--- src/rtl/dual_ram_sync_rd_if.sv ---
// Read/write port bundle for dual_ram_sync_rd.
// master drives requests, slave returns read data and status.
interface dual_ram_sync_rd_if #(
    parameter int DW = 8,
    parameter int LW = 8,
    parameter int AW = 4
);
    logic             wr_en;
    logic [AW-1:0]    wr_addr;
    logic [DW-1:0]    wr_data;
    logic [DW/LW-1:0] wr_be;
    logic             rd_en;
    logic [AW-1:0]    rd_addr;
    logic [DW-1:0]    rd_data;
    logic             rd_valid;
    logic             rd_err;

    modport master (
        output wr_en, wr_addr, wr_data, wr_be,
        output rd_en, rd_addr,
        input  rd_data, rd_valid, rd_err
    );

    modport slave (
        input  wr_en, wr_addr, wr_data, wr_be,
        input  rd_en, rd_addr,
        output rd_data, rd_valid, rd_err
    );
endinterface

--- src/rtl/dual_ram_sync_rd.sv ---
// Simple dual-port RAM, byte-lane writes, registered write-first read.
// DUAL_RAM_SYNC_RD_OUTREG_EN adds a second output stage (latency 2).
module dual_ram_sync_rd #(
    parameter int DW    = 8,
    parameter int LW    = 8,
    parameter int AW    = 4,
    parameter int DEPTH = 16
) (
    input logic              clk,
    input logic              rst_n,
    dual_ram_sync_rd_if.slave bus
);
    localparam int NL   = DW / LW;
    localparam bit FULL = (DEPTH == (2 ** AW));

    logic [DW-1:0] mem [DEPTH];

    logic          wr_in;
    logic          rd_in;
    logic          wr_ok;
    logic [DW-1:0] rd_word;
    logic [DW-1:0] s1_data;
    logic          s1_valid;
    logic          err_q;

    // A full address space cannot be exceeded, so skip the compare.
    if (FULL) begin : g_full
        assign wr_in = 1'b1;
        assign rd_in = 1'b1;
    end else begin : g_part
        localparam logic [AW:0] DEPTH_C = (AW+1)'(DEPTH);
        assign wr_in = ({1'b0, bus.wr_addr} < DEPTH_C);
        assign rd_in = ({1'b0, bus.rd_addr} < DEPTH_C);
    end

    assign wr_ok = bus.wr_en && wr_in;

    // Array update, lane by lane; storage itself is never reset.
    always_ff @(posedge clk) begin
        if (rst_n && wr_ok) begin
            for (int i = 0; i < NL; i++) begin
                if (bus.wr_be[i])
                    mem[bus.wr_addr][i*LW +: LW] <= bus.wr_data[i*LW +: LW];
            end
        end
    end

    // Read word with write-first forwarding of enabled lanes.
    always_comb begin
        rd_word = '0;
        if (rd_in) begin
            rd_word = mem[bus.rd_addr];
            if (wr_ok && (bus.wr_addr == bus.rd_addr)) begin
                for (int i = 0; i < NL; i++) begin
                    if (bus.wr_be[i])
                        rd_word[i*LW +: LW] = bus.wr_data[i*LW +: LW];
                end
            end
        end
    end

    // First read stage plus sticky range error.
    always_ff @(posedge clk or negedge rst_n) begin
        if (!rst_n) begin
            s1_data  <= '0;
            s1_valid <= 1'b0;
            err_q    <= 1'b0;
        end else begin
            s1_valid <= bus.rd_en;
            if (bus.rd_en)
                s1_data <= rd_word;
            if ((bus.wr_en && !wr_in) || (bus.rd_en && !rd_in))
                err_q <= 1'b1;
        end
    end

`ifdef DUAL_RAM_SYNC_RD_OUTREG_EN
    logic [DW-1:0] s2_data;
    logic          s2_valid;

    // Second output stage; loads only behind a valid first stage.
    always_ff @(posedge clk or negedge rst_n) begin
        if (!rst_n) begin
            s2_data  <= '0;
            s2_valid <= 1'b0;
        end else begin
            s2_valid <= s1_valid;
            if (s1_valid)
                s2_data <= s1_data;
        end
    end

    assign bus.rd_data  = s2_data;
    assign bus.rd_valid = s2_valid;
`else
    assign bus.rd_data  = s1_data;
    assign bus.rd_valid = s1_valid;
`endif

    assign bus.rd_err = err_q;
endmodule
--- src/flat_wrapper.sv ---
// flat-port wrapper written by rule: the top's interface ports become plain ports
module dual_ram_sync_rd_flat 
#(
    parameter int DW    = 8,
    parameter int LW    = 8,
    parameter int AW    = 4,
    parameter int DEPTH = 16
)
  (clk, rst_n, bus_wr_en, bus_wr_addr, bus_wr_data, bus_wr_be, bus_rd_en, bus_rd_addr, bus_rd_data, bus_rd_valid, bus_rd_err);
  dual_ram_sync_rd_if #(.DW(DW), .LW(LW), .AW(AW)) bus_i ();
  input logic clk;
  input logic rst_n;
  input wire logic [$bits(bus_i.wr_en)-1:0] bus_wr_en;
  input wire logic [$bits(bus_i.wr_addr)-1:0] bus_wr_addr;
  input wire logic [$bits(bus_i.wr_data)-1:0] bus_wr_data;
  input wire logic [$bits(bus_i.wr_be)-1:0] bus_wr_be;
  input wire logic [$bits(bus_i.rd_en)-1:0] bus_rd_en;
  input wire logic [$bits(bus_i.rd_addr)-1:0] bus_rd_addr;
  output wire logic [$bits(bus_i.rd_data)-1:0] bus_rd_data;
  output wire logic [$bits(bus_i.rd_valid)-1:0] bus_rd_valid;
  output wire logic [$bits(bus_i.rd_err)-1:0] bus_rd_err;
  assign bus_i.wr_en = bus_wr_en;
  assign bus_i.wr_addr = bus_wr_addr;
  assign bus_i.wr_data = bus_wr_data;
  assign bus_i.wr_be = bus_wr_be;
  assign bus_i.rd_en = bus_rd_en;
  assign bus_i.rd_addr = bus_rd_addr;
  assign bus_rd_data = bus_i.rd_data;
  assign bus_rd_valid = bus_i.rd_valid;
  assign bus_rd_err = bus_i.rd_err;
  dual_ram_sync_rd #(.DW(DW), .LW(LW), .AW(AW), .DEPTH(DEPTH)) u_core (.clk(clk), .rst_n(rst_n), .bus(bus_i));
endmodule
--- config.mk ---
export PLATFORM = ihp-sg13g2
export DESIGN_NAME = dual_ram_sync_rd_flat
export DESIGN_NICKNAME = d
export VERILOG_FILES = /design/src/rtl/dual_ram_sync_rd_if.sv /design/src/rtl/dual_ram_sync_rd.sv /design/src/flat_wrapper.sv
export SDC_FILE = /design/constraint.sdc
export NUM_CORES = 1
export LEC_CHECK = 0
export ABC_AREA = 1
export BUFFER_PORTS_ARGS = -buffer_cell sg13g2_buf_2
export CORE_MARGIN = 25
export CORE_UTILIZATION = 61
export DETAILED_ROUTE_END_ITERATION = 8
export PLACE_DENSITY = 0.83
export SYNTH_ARGS = -nofsm -noshare
export SYNTH_HDL_FRONTEND = slang
export SYNTH_SLANG_ARGS = --single-unit
--- constraint.sdc ---
create_clock -name clk -period 1.4 [get_ports clk]
set_clock_uncertainty 0.1 [all_clocks]
set_input_delay 0.35 -clock clk [delete_from_list [all_inputs] [get_ports clk]]
set_output_delay 0.35 -clock clk [all_outputs]
set_load 0.02 [all_outputs]
==> results of run 1 <==
per-layer routing:
metal / vias to the layer above / routed length [um]
Metal1: 3148 / -
Metal4: 4 / 1650
Metal3: 259 / 10600
Metal2: 2826 / 13100
Metal5: - / 55
cell families after synthesis:
group | after synthesis | synth area share
other | 2 | 0.00112
and+or+nand+nor | 432 | 0.266
DFF | 137 | 0.517
xor gates and xnor gates | 2 | 0.00223
AOI/OAI and AO/OA | 140 | 0.0978
buffers and inverters | 94 | 0.116
power groups by stage:
| stage | clock (W) | sequential [W] | combinational, W |
|---|---|---|---|
| finish | 0.00485 | 0.00614 | 0.000884 |
| global route | 0.00507 | 0.00617 | 0.000995 |
| CTS | 0.00487 | 0.00614 | 0.000869 |
| detailed placement | 0 | 0.00617 | 0.000850 |
| global placement | 0 | 0.00616 | 0.000818 |
| floorplan | 0 | 0.00613 | 0.000581 |
per-stage QoR:
stage	instance area (um2)	setup TNS [ns]
after global placement	14100	-2.26
final	15700	0
after floorplan	13900	0
after CTS	15700	0
after detailed placement	14100	-5.67
after global routing	15700	0
worst paths after layout:
path	cells after the start	end	startpoint	slack [ns]
max in group asynchronous	3	u_core.bus.rd_data[3]	rst_n	0.78
max	6	u_core.mem[2][3]	bus_wr_en	0.17
min	3	u_core.mem[0][0]	bus_wr_data[0]	0.11
max reg2reg	8	u_core.bus.rd_data[6]	u_core.mem[14][6]	0.40
min reg2reg	2	u_core.mem[5][4]	u_core.mem[5][4]	0.19
min in group asynchronous	2	u_core.bus.rd_data[5]	rst_n	0.17
registers in the layout, summed over array words and instances (netlist names):
signal,count
u_core.bus.rd_valid,1
u_core.bus.rd_data,8
u_core.mem,128
tightest hold or removal path: stages:
cell and delay (ns):
sg13g2_buf_2 0.06, sg13g2_inv_1 0.07, sg13g2_o21ai_1 0.07
cells in the mapped netlist:
master           number
sg13g2_nor3_2         2
sg13g2_nand3_1      125
sg13g2_buf_8          6
sg13g2_tielo          1
sg13g2_a21oi_1       12
sg13g2_o21ai_1      128
sg13g2_dfrbpq_1     137
sg13g2_tiehi          1
sg13g2_nand2_2        5
sg13g2_nor2_1        12
sg13g2_nand2_1      263
sg13g2_inv_2          1
sg13g2_buf_16        16
sg13g2_buf_1         13
sg13g2_inv_4          2
sg13g2_xnor2_1        2
sg13g2_inv_1         23
sg13g2_nand2b_1      20
sg13g2_buf_2         16
sg13g2_nor2_2         1
sg13g2_buf_4         17
sg13g2_nand3b_1       4
timing repair:
item	in CTS	in global routing
hold endpoints to repair	1	0
hold buffers	1	0
setup buffers	0	0
area by class of cell:
class,count,area [um2]
tie cells,129,936
clock buffers,49,1500
flip-flops and latches,137,6710
multi-input cells,574,4760
repair buffers,143,1550
clock inverters,9,49.0
fillers,892,5230
inverters,26,154
==> impl_results.md, run 1 <==
- GRT Max-Usage Layer: Metal2
- Warnings, synthesis: 1
- Top cell type's share of synthesized area: 0.517
- Number of global-route vias before repair: 6083
- Metal2 track demand over resource: 0.231
- Setup slack at placement: -0.161 ns
- Vias per inst: 5.85
- Post-cts repair resize count: 0
- Clock transition time at the flip-flop clock pins of the worst setup and hold paths: 0.02 ns
- First-pass GRT wire length: 40200 um
- Total vias in the final route: 6237
- Worst Tran Pin Value: 0.316 ns
- Portion of the post-synthesis area used by sequential elements: 0.517
- Io pins: 31
- Minimum hold slack: 0.114 ns
- Biggest cell delay along the critical path: 0.27 ns
- Initial antenna violation count: 0
- Critical path class: input pin to flop
- Cells after Synth: 807
- Clock latency on the worst-skew pair: 0.37 ns
- Time the final worst path needs with I/O delays and setup: 1.23 ns
- Antenna Cells: 0
- Nets: 1081
- Required time of the worst setup path: 1.52 ns
- CP arrival: 1.35 ns
- Cell count after placement: 1008
- Power Internal: 0.00973 W
- Total Routing Usage GR: 0.0898
- Post-Layout Cell Count: 1067
- Maximum fanout count along the critical path: 8
- Global routing Metal4 resource utilization: 0.00286
- Period Utilization, post-route: 0.880
- Cell Area, Synth: 0.0130 mm2
- Cell Rows: 38
- Number of port buffers: 29
- Count of cell types in the netlist: 22
- Net Sw Power: 0.00214 W
- Share of layout cells above drive strength 1: 0.132
- Routed length per instance: 23.7 um
- Fraction of power consumed by the clock network: 0.409
- Worst min-delay path class: input pin to flop
- TritonCTS sink count: 137
- Antenna violation net count after detailed routing: 0
- Leak: 443 nW
- Combinational group share of total power: 0.074
- Max transition margin: 0.874
- Post-layout power: 0.0119 W
- Tap Count: 0
- Number of search-and-repair iterations in the first detailed-routing pass: 5
- Part of the total power dissipated in sequential elements: 0.517
- Estimated wirelength of the detail-placed design: 18300 um
- Sum of buffers and inverters on the critical path: 2
- Setup repair after global routing missed its margin: false
- Bufs on Longest Clock Path: 3
- Clock tree from TritonCTS: done
- Switching power share of the total: 0.180
- Pin count of the biggest net entering global routing: 17
- Max-fanout violation count: 1
- DRC Markers: 0
- Overall die height: 196 um
- Post-synthesis to final-layout area growth: 20.5%
- Per-instance average area after synthesis: 16.1 um2
- Fraction of Metal3 tracks used by global routing: 0.136
- Final setup violation count: 0
- Top achievable clock speed: 812 MHz
- Post-synthesis cell type with the largest combined area: sg13g2_dfrbpq_1
- Final weighted congestion of routability-driven global placement: 0.513
- # Max-Cap Violations: 0
- Util after Layout: 0.750
- Category of cells accounting for the largest share of critical-path delay: simple AND/OR/NAND/NOR gates
- Number of hold violations in the final report: 0
- Final setup slack of the worst path: 0.168 ns
- DIE WIDTH: 196 um
- Yosys reg bits: 137
- Number of pins with negative max-slew slack in the final report: 0
- Most common cell after layout, fill and taps aside: sg13g2_nand2_1
- Area of the core region: 0.0209 mm2
- Commonest cells after routing, fill and taps aside: sg13g2_nand2_1 (263), sg13g2_dfrbpq_1 (137), sg13g2_o21ai_1 (128), sg13g2_tiehi (128), sg13g2_nand3_1 (125)
- Wire length after detailed routing: 25300 um
- Areal power density over the cells: 758 mW/mm2
- First DRT Iteration DRCs: 409
- CP endpoint kind: flop
- Total number of H-tree levels: 5
- Slowest CP cell: sg13g2_nor3_2
- Result of the run: finished, violations left
- Cts bufs inserted: 49
- Worst vdd rail ir drop: 10000 uV
- Top cells by area in the synthesized netlist: sg13g2_dfrbpq_1 (52%), sg13g2_nand2_1 (15%), sg13g2_o21ai_1 (8.9%)
- Initial Util: 0.622
- Critical Path Start Type: input pin
- Clock root cell: sg13g2_buf_8
- Final global-route overflow total: 0
- Violated checks: max-fanout violations
- Total die area: 0.0384 mm2
- Critical-path cell list: buf_2 > nand2_2 > nor3_2 > nand3_1 > buf_1 > o21ai_1
Power figures use the tool's default switching activity.
==> run 2: changes to the inputs <==
--- a/config.mk
+++ b/config.mk
@@ -8,9 +8,10 @@
 export ABC_AREA = 1
 export BUFFER_PORTS_ARGS = -buffer_cell sg13g2_buf_2
 export CORE_MARGIN = 25
-export CORE_UTILIZATION = 61
+export CORE_UTILIZATION = 50
 export DETAILED_ROUTE_END_ITERATION = 8
-export PLACE_DENSITY = 0.83
+export PLACE_DENSITY = 0.7
+export RECOVER_POWER = 50
 export SYNTH_ARGS = -nofsm -noshare
 export SYNTH_HDL_FRONTEND = slang
 export SYNTH_SLANG_ARGS = --single-unit
==> run 2 against run 1 <==
The run still ends with max-fanout violations unresolved. Die area up 16%. Hold slack better by 0.012 ns. Critical path depth up 2. Routed wire length down 1.3%. Utilization down 14 points. Combinational power down 2.9%. Sequential share of layout area up 0.23 points. Design area down 0.53%. Clock-buffer cell count unchanged.
==> impl_results.md, run 2 (synthesized netlist as in run 1, its figures left out) <==
- Max transition margin: 0.891 (+0.0174)
- Number of port buffers: 29 (unchanged)
- Final global-route overflow total: 0 (unchanged)
- Total vias in the final route: 6033 (-3.3%)
- Most common cell after layout, fill and taps aside: sg13g2_nand2_1
- CP arrival: 1.36 ns (about the same)
- Io pins: 31 (unchanged)
- Clock root cell: sg13g2_buf_8
- Metal2 track demand over resource: 0.181 (-0.0495)
- Worst Tran Pin Value: 0.272 ns (-0.0436 ns)
- Antenna violation net count after detailed routing: 0 (unchanged)
- DRC Markers: 0 (unchanged)
- Post-route cell area: 0.0156 mm2 (-0.53%)
- FILL cells: 1330 (+49%)
- CP endpoint kind: flop
- Critical path class: input pin to flop
- Clock latency on the worst-skew pair: 0.37 ns (about the same)
- Reg with most FFs: u_core.mem
- Post-layout power: 0.0118 W (-0.49%)
- Cell count after placement: 1016 (+0.79%)
- Register-to-register path setup slack: 0.43 ns (+0.03 ns)
- DIE WIDTH: 211 um (+7.8%)
- Share of layout cells above drive strength 1: 0.120 (-0.0121)
- Pin count of the biggest net entering global routing: 17 (unchanged)
- Areal power density over the cells: 758 mW/mm2 (about the same)
- Worst min-delay path class: input pin to flop
- Post-Layout Cell Count: 1075 (+0.75%)
- Cts bufs inserted: 49 (unchanged)
- Final weighted congestion of routability-driven global placement: 0.521 (+1.5%)
- Required time of the worst setup path: 1.53 ns (about the same)
- Vias per inst: 5.61 (-4.0%)
- Result of the run: finished, violations left
- Total Routing Usage GR: 0.0754 (-0.0143)
- Initial antenna violation count: 0 (unchanged)
- Startpoint of the lowest-slack register-to-register path: u_core.mem[10][3]
- Leak: 714 nW (+61%)
- GRT Max-Usage Layer: Metal2
- Routed length per instance: 23.3 um (-2.0%)
- Min-delay src: bus_wr_data[2]
- Total die area: 0.0446 mm2 (+16%)
- Bufs on Longest Clock Path: 3 (unchanged)
- Estimated wirelength of the detail-placed design: 18900 um (+3.4%)
- Cell Rows: 42 (+11%)
- Clock tree from TritonCTS: done
- Maximum fanout count along the critical path: 8 (unchanged)
- Commonest cells after routing, fill and taps aside: sg13g2_nand2_1 (263), sg13g2_dfrbpq_1 (137), sg13g2_o21ai_1 (128), sg13g2_tiehi (128), sg13g2_nand3_1 (125)
- Worst Hold Depth: 3 (unchanged)
- Antenna Cells: 0 (unchanged)
- Number of hold violations in the final report: 0 (unchanged)
- Tap Count: 0 (unchanged)
- Period Utilization, post-route: 0.877 (-0.00331)
- Global routing Metal4 resource utilization: 0.00333 (+0.000474)
- Crit path launch: rst_n
- Dpl cell area: 0.0141 mm2 (about the same)
- Total number of H-tree levels: 5 (unchanged)
- Number of pins with negative max-slew slack in the final report: 0 (unchanged)
- Number of global-route vias before repair: 5963 (-2.0%)
- Area of the core region: 0.0255 mm2 (+22%)
- Clock transition time at the flip-flop clock pins of the worst setup and hold paths: 0.03 ns (about the same)
- Initial Util: 0.510 (-0.111)
- Number of search-and-repair iterations in the first detailed-routing pass: 4 (-1)
- Post-synthesis to final-layout area growth: 19.9%
- First DRT Iteration DRCs: 332 (-19%)
- Wire length after detailed routing: 25000 um (-1.3%)
- Path depth of the worst reg2reg path: 8 (unchanged)
- TritonCTS sink count: 137 (unchanged)
- Nets: 1089 (+0.74%)
- Overall die height: 211 um (+7.8%)
- Final setup violation count: 0 (unchanged)
- Max-fanout violation count: 1 (unchanged)
- Violated checks: max-fanout violations
- Flip-flop count of the largest register, all copies and words added: 128 (unchanged)
- Time the final worst path needs with I/O delays and setup: 1.23 ns (-0.00463 ns)
- Fraction of Metal3 tracks used by global routing: 0.123 (-0.0127)
- Worst vdd rail ir drop: 22400 uV (+120%)
- Critical Path Start Type: input pin
- Top achievable clock speed: 815 MHz (+0.38%)
- First-pass GRT wire length: 38600 um (-4.1%)
- # Max-Cap Violations: 0 (unchanged)
- Setup repair after global routing missed its margin: false
[run 2: cell type report]
class / count / area (um2) / area share
multi-input combinational: 574 / 4740 / 0.305
sequential: 137 / 6710 / 0.431
clock inverter: 9 / 49.0 / 0.00314
tie: 129 / 936 / 0.0601
timing repair buffer: 151 / 1480 / 0.0949
clock buffer: 49 / 1500 / 0.0966
inverter: 26 / 154 / 0.00990
[run 2: path summary, 6_finish.rpt]
check | endpoint
max | u_core.mem[6][4]
min | u_core.bus.rd_data[2]
max reg2reg | u_core.bus.rd_data[3]
min in group asynchronous | u_core.bus.rd_valid
max in group asynchronous | u_core.bus.rd_data[3]
min reg2reg | u_core.mem[3][1]
[run 2: repair_timing]
| action | CTS | global route |
|---|---|---|
| resized for setup | 0 | 0 |
| setup endpoints to repair | 0 | 0 |
| setup buffers | 0 | 0 |
| hold buffers | 1 | 0 |
| hold endpoints to repair | 1 | 0 |
[run 2: through the flow]
| stage | setup slack (ns) | hold slack, ns | TNS [ns] | utilization |
|---|---|---|---|---|
| after floorplan | 0.236 | 0.164 | 0 | - |
| after global placement | -0.113 | 0.176 | -0.455 | 0.553 |
| after detailed placement | -0.106 | 0.180 | -0.619 | 0.553 |
| after CTS | 0.229 | 0.109 | 0 | 0.615 |
| after global routing | 0.103 | 0.121 | 0 | 0.612 |
| final | 0.173 | 0.126 | 0 | 0.612 |
[run 2: worst max-delay path, cell delays in order]
cell	delay, ns
sg13g2_buf_1	0.07
sg13g2_inv_1	0.05
sg13g2_nor3_1	0.14
sg13g2_buf_1	0.19
sg13g2_nand3_1	0.10
sg13g2_buf_1	0.16
sg13g2_buf_1	0.17
sg13g2_o21ai_1	0.13
[run 2: where the power goes]
group / switching [W] / internal (W) / total (W)
logic: 0.000499 / 0.000359 / 0.000858
clock network: 0.00141 / 0.00340 / 0.00482
registers: 0.000176 / 0.00596 / 0.00614
total: 0.00209 / 0.00973 / 0.0118
[run 2: metal layers]
metal,wire length (um),vias to the layer above
Metal1,-,3159
Metal2,12700,2728
Metal3,11200,146
Metal4,1080,0
Metal5,0,-
==> run 3: changes to the inputs <==
--- a/config.mk
+++ b/config.mk
@@ -7,9 +7,9 @@
 export LEC_CHECK = 0
 export ABC_AREA = 1
 export BUFFER_PORTS_ARGS = -buffer_cell sg13g2_buf_2
-export CORE_MARGIN = 25
 export CORE_UTILIZATION = 50
 export DETAILED_ROUTE_END_ITERATION = 8
+export MAX_ROUTING_LAYER = Metal4
 export PLACE_DENSITY = 0.7
 export RECOVER_POWER = 50
 export SYNTH_ARGS = -nofsm -noshare
==> run 3 against run 2 <==
The run still ends with max-fanout violations unresolved. Combinational power is 1% lower. Sequential power hardly changed. Clock-buffer cell count stayed put. Design area is 0.45% lower. Clock power hardly changed. Utilization is 0.46 points lower. First-iteration DRC count is 11% lower. Critical path depth stayed put. Non-clock buffer count is 4 lower. Critical path type unchanged. Critical endpoint is now u_core.mem[8][5].
==> impl_results.md, run 3 (synthesized netlist as in run 1, its figures left out) <==
- Result of the run: finished, violations left
- Violated checks: max-fanout violations
- Period Utilization, post-route: 0.867 (-0.00984)
- Reg with most FFs: u_core.mem
- DRC Markers: 0 (unchanged)
- Fraction of power consumed by the clock network: 0.409 (about the same)
- Net Sw Power: 0.00210 W (+0.64%)
- CP arrival: 1.34 ns (-0.02 ns)
- Clock tree from TritonCTS: done
- TritonCTS sink count: 137 (unchanged)
- Minimum hold slack: 0.121 ns (-0.00565 ns)
- Post-CTS setup buffer count: 0 (unchanged)
- Area of the core region: 0.0255 mm2 (+0.30%)
- CP endpoint kind: flop
- Commonest cells after routing, fill and taps aside: sg13g2_nand2_1 (263), sg13g2_dfrbpq_1 (137), sg13g2_o21ai_1 (128), sg13g2_tiehi (128), sg13g2_nand3_1 (125)
- Setup repair after global routing missed its margin: false
- Initial antenna violation count: 0 (unchanged)
- DIE WIDTH: 196 um (-7.1%)
- Hold buffers post-CTS: 1 (unchanged)
- Number of pins with negative max-slew slack in the final report: 0 (unchanged)
- # Max-Cap Violations: 0 (unchanged)
- Io pins: 31 (unchanged)
- Most common cell after layout, fill and taps aside: sg13g2_nand2_1
- Switching power share of the total: 0.178 (+0.00105)
- Cell count after placement: 1012 (-0.39%)
- Share of layout cells above drive strength 1: 0.116 (-0.00422)
- Number of hold violations in the final report: 0 (unchanged)
- Top achievable clock speed: 824 MHz (+1.1%)
- Final weighted congestion of routability-driven global placement: 0.582 (+12%)
- Antenna violation net count after detailed routing: 0 (unchanged)
- Cts bufs inserted: 49 (unchanged)
- Leak: 723 nW (+1.2%)
- First DRT Iteration DRCs: 296 (-11%)
- Number of search-and-repair iterations in the first detailed-routing pass: 4 (unchanged)
- Final setup slack of the worst path: 0.186 ns (+0.0138 ns)
- Max transition margin: 0.899 (+0.00746)
- Part of the total power dissipated in sequential elements: 0.519 (about the same)
- First-pass GRT wire length: 39100 um (+1.3%)
- Total Routing Usage GR: 0.122 (+0.0463)
- Max-fanout violation count: 1 (unchanged)
- Clock root cell: sg13g2_buf_8
- Worst vdd rail ir drop: 9820 uV (-56%)
- Worst min-delay path class: input pin to flop
- Power Internal: 0.00972 W (about the same)
- Total vias in the final route: 5938 (-1.6%)
- Critical Path Start Type: input pin
- Cell Rows: 42 (unchanged)
- Combinational group share of total power: 0.072 (about the same)
- Total number of H-tree levels: 5 (unchanged)
- Vias per inst: 5.54 (-1.2%)
- Setup slack at placement: -0.152 ns (-0.0464 ns)
- Required time of the worst setup path: 1.53 ns (about the same)
- Pin count of the biggest net entering global routing: 17 (unchanged)
- Final global-route overflow total: 0 (unchanged)
- Worst Tran Pin Value: 0.254 ns (-0.0187 ns)
- Final setup violation count: 0 (unchanged)
- Initial Util: 0.509 (-0.00152)
- Maximum fanout count along the critical path: 8 (unchanged)
- Areal power density over the cells: 762 mW/mm2 (+0.50%)
- Clock latency on the worst-skew pair: 0.38 ns (about the same)
- Estimated wirelength of the detail-placed design: 18400 um (-2.5%)
- Clock transition time at the flip-flop clock pins of the worst setup and hold paths: 0.03 ns (about the same)
- Overall die height: 196 um (-7.1%)
- Tap Count: 0 (unchanged)
- Post-synthesis to final-layout area growth: 19.4%
- Total negative slack: 0 ns (unchanged)
- Number of port buffers: 29 (unchanged)
- Flip-flop count of the largest register, all copies and words added: 128 (unchanged)
- Antenna Cells: 0 (unchanged)
- Nets: 1085 (-0.37%)
- Number of global-route vias before repair: 6082 (+2.0%)
- Wire length after detailed routing: 24500 um (-2.0%)
- Bufs on Longest Clock Path: 3 (unchanged)
- Critical path class: input pin to flop
- Time the final worst path needs with I/O delays and setup: 1.21 ns (-0.0138 ns)
- Post-cts repair resize count: 0 (unchanged)
- Total die area: 0.0385 mm2 (-14%)
- Routed length per instance: 22.9 um (-1.7%)
- Post-Layout Cell Count: 1071 (-0.37%)
- Post-layout power: 0.0118 W (about the same)
run 3: cell count changes in the layout (fill, tap and decap cells not counted), sizes merged:
cell	delta
buf	-4
run 3: power by group through the flow:
stage | clock network, W | logic (W) | registers, W
after floorplan | 0 | 0.000581 | 0.00613
after global placement | 0 | 0.000817 | 0.00617
after detailed placement | 0 | 0.000840 | 0.00617
after CTS | 0.00486 | 0.000850 | 0.00614
after global routing | 0.00507 | 0.000962 | 0.00617
final | 0.00484 | 0.000847 | 0.00613
run 3: through the flow:
| stage | cell area, um2 | utilization |
|---|---|---|
| after global routing | 15500 | 0.607 |
| after CTS | 15700 | 0.616 |
| final | 15500 | 0.607 |
| after floorplan | 13900 | - |
| after global placement | 14200 | 0.555 |
| after detailed placement | 14200 | 0.555 |
run 3: worst max-delay path: stages:
cell and delay, ns:
sg13g2_buf_1 0.07, sg13g2_inv_1 0.06, sg13g2_nor3_1 0.10, sg13g2_buf_1 0.18, sg13g2_nand3_1 0.11, sg13g2_buf_1 0.17
sg13g2_buf_1 0.18, sg13g2_o21ai_1 0.12
run 3: final timing paths:
check	slack (ns)	to	cells past startpoint	startpoint
setup reg to reg	0.36	u_core.bus.rd_data[1]	8	u_core.mem[6][1]
hold / removal	0.12	u_core.bus.rd_data[2]	3	bus_wr_data[2]
min in group asynchronous	0.14	u_core.bus.rd_data[3]	2	rst_n
hold reg to reg	0.19	u_core.mem[0][0]	2	u_core.mem[0][0]
max in group asynchronous	0.76	u_core.bus.rd_data[1]	3	rst_n
setup / recovery	0.19	u_core.mem[8][5]	8	rst_n
run 3: cell type report:
cell class,count,area [um2]
Sequential cell,137,6710
Multi-Input combinational cell,574,4740
Tie cell,129,936
Inverter,26,154
Clock buffer,49,1500
Clock inverter,9,49.0
Timing Repair Buffer,147,1410
Fill cell,1335,10000
run 3: metal layers:
metal | routed length (um) | GRT usage
Metal5 | 0 | -
Metal4 | 721 | 0
Metal3 | 10600 | 0.136
Metal2 | 13200 | 0.224
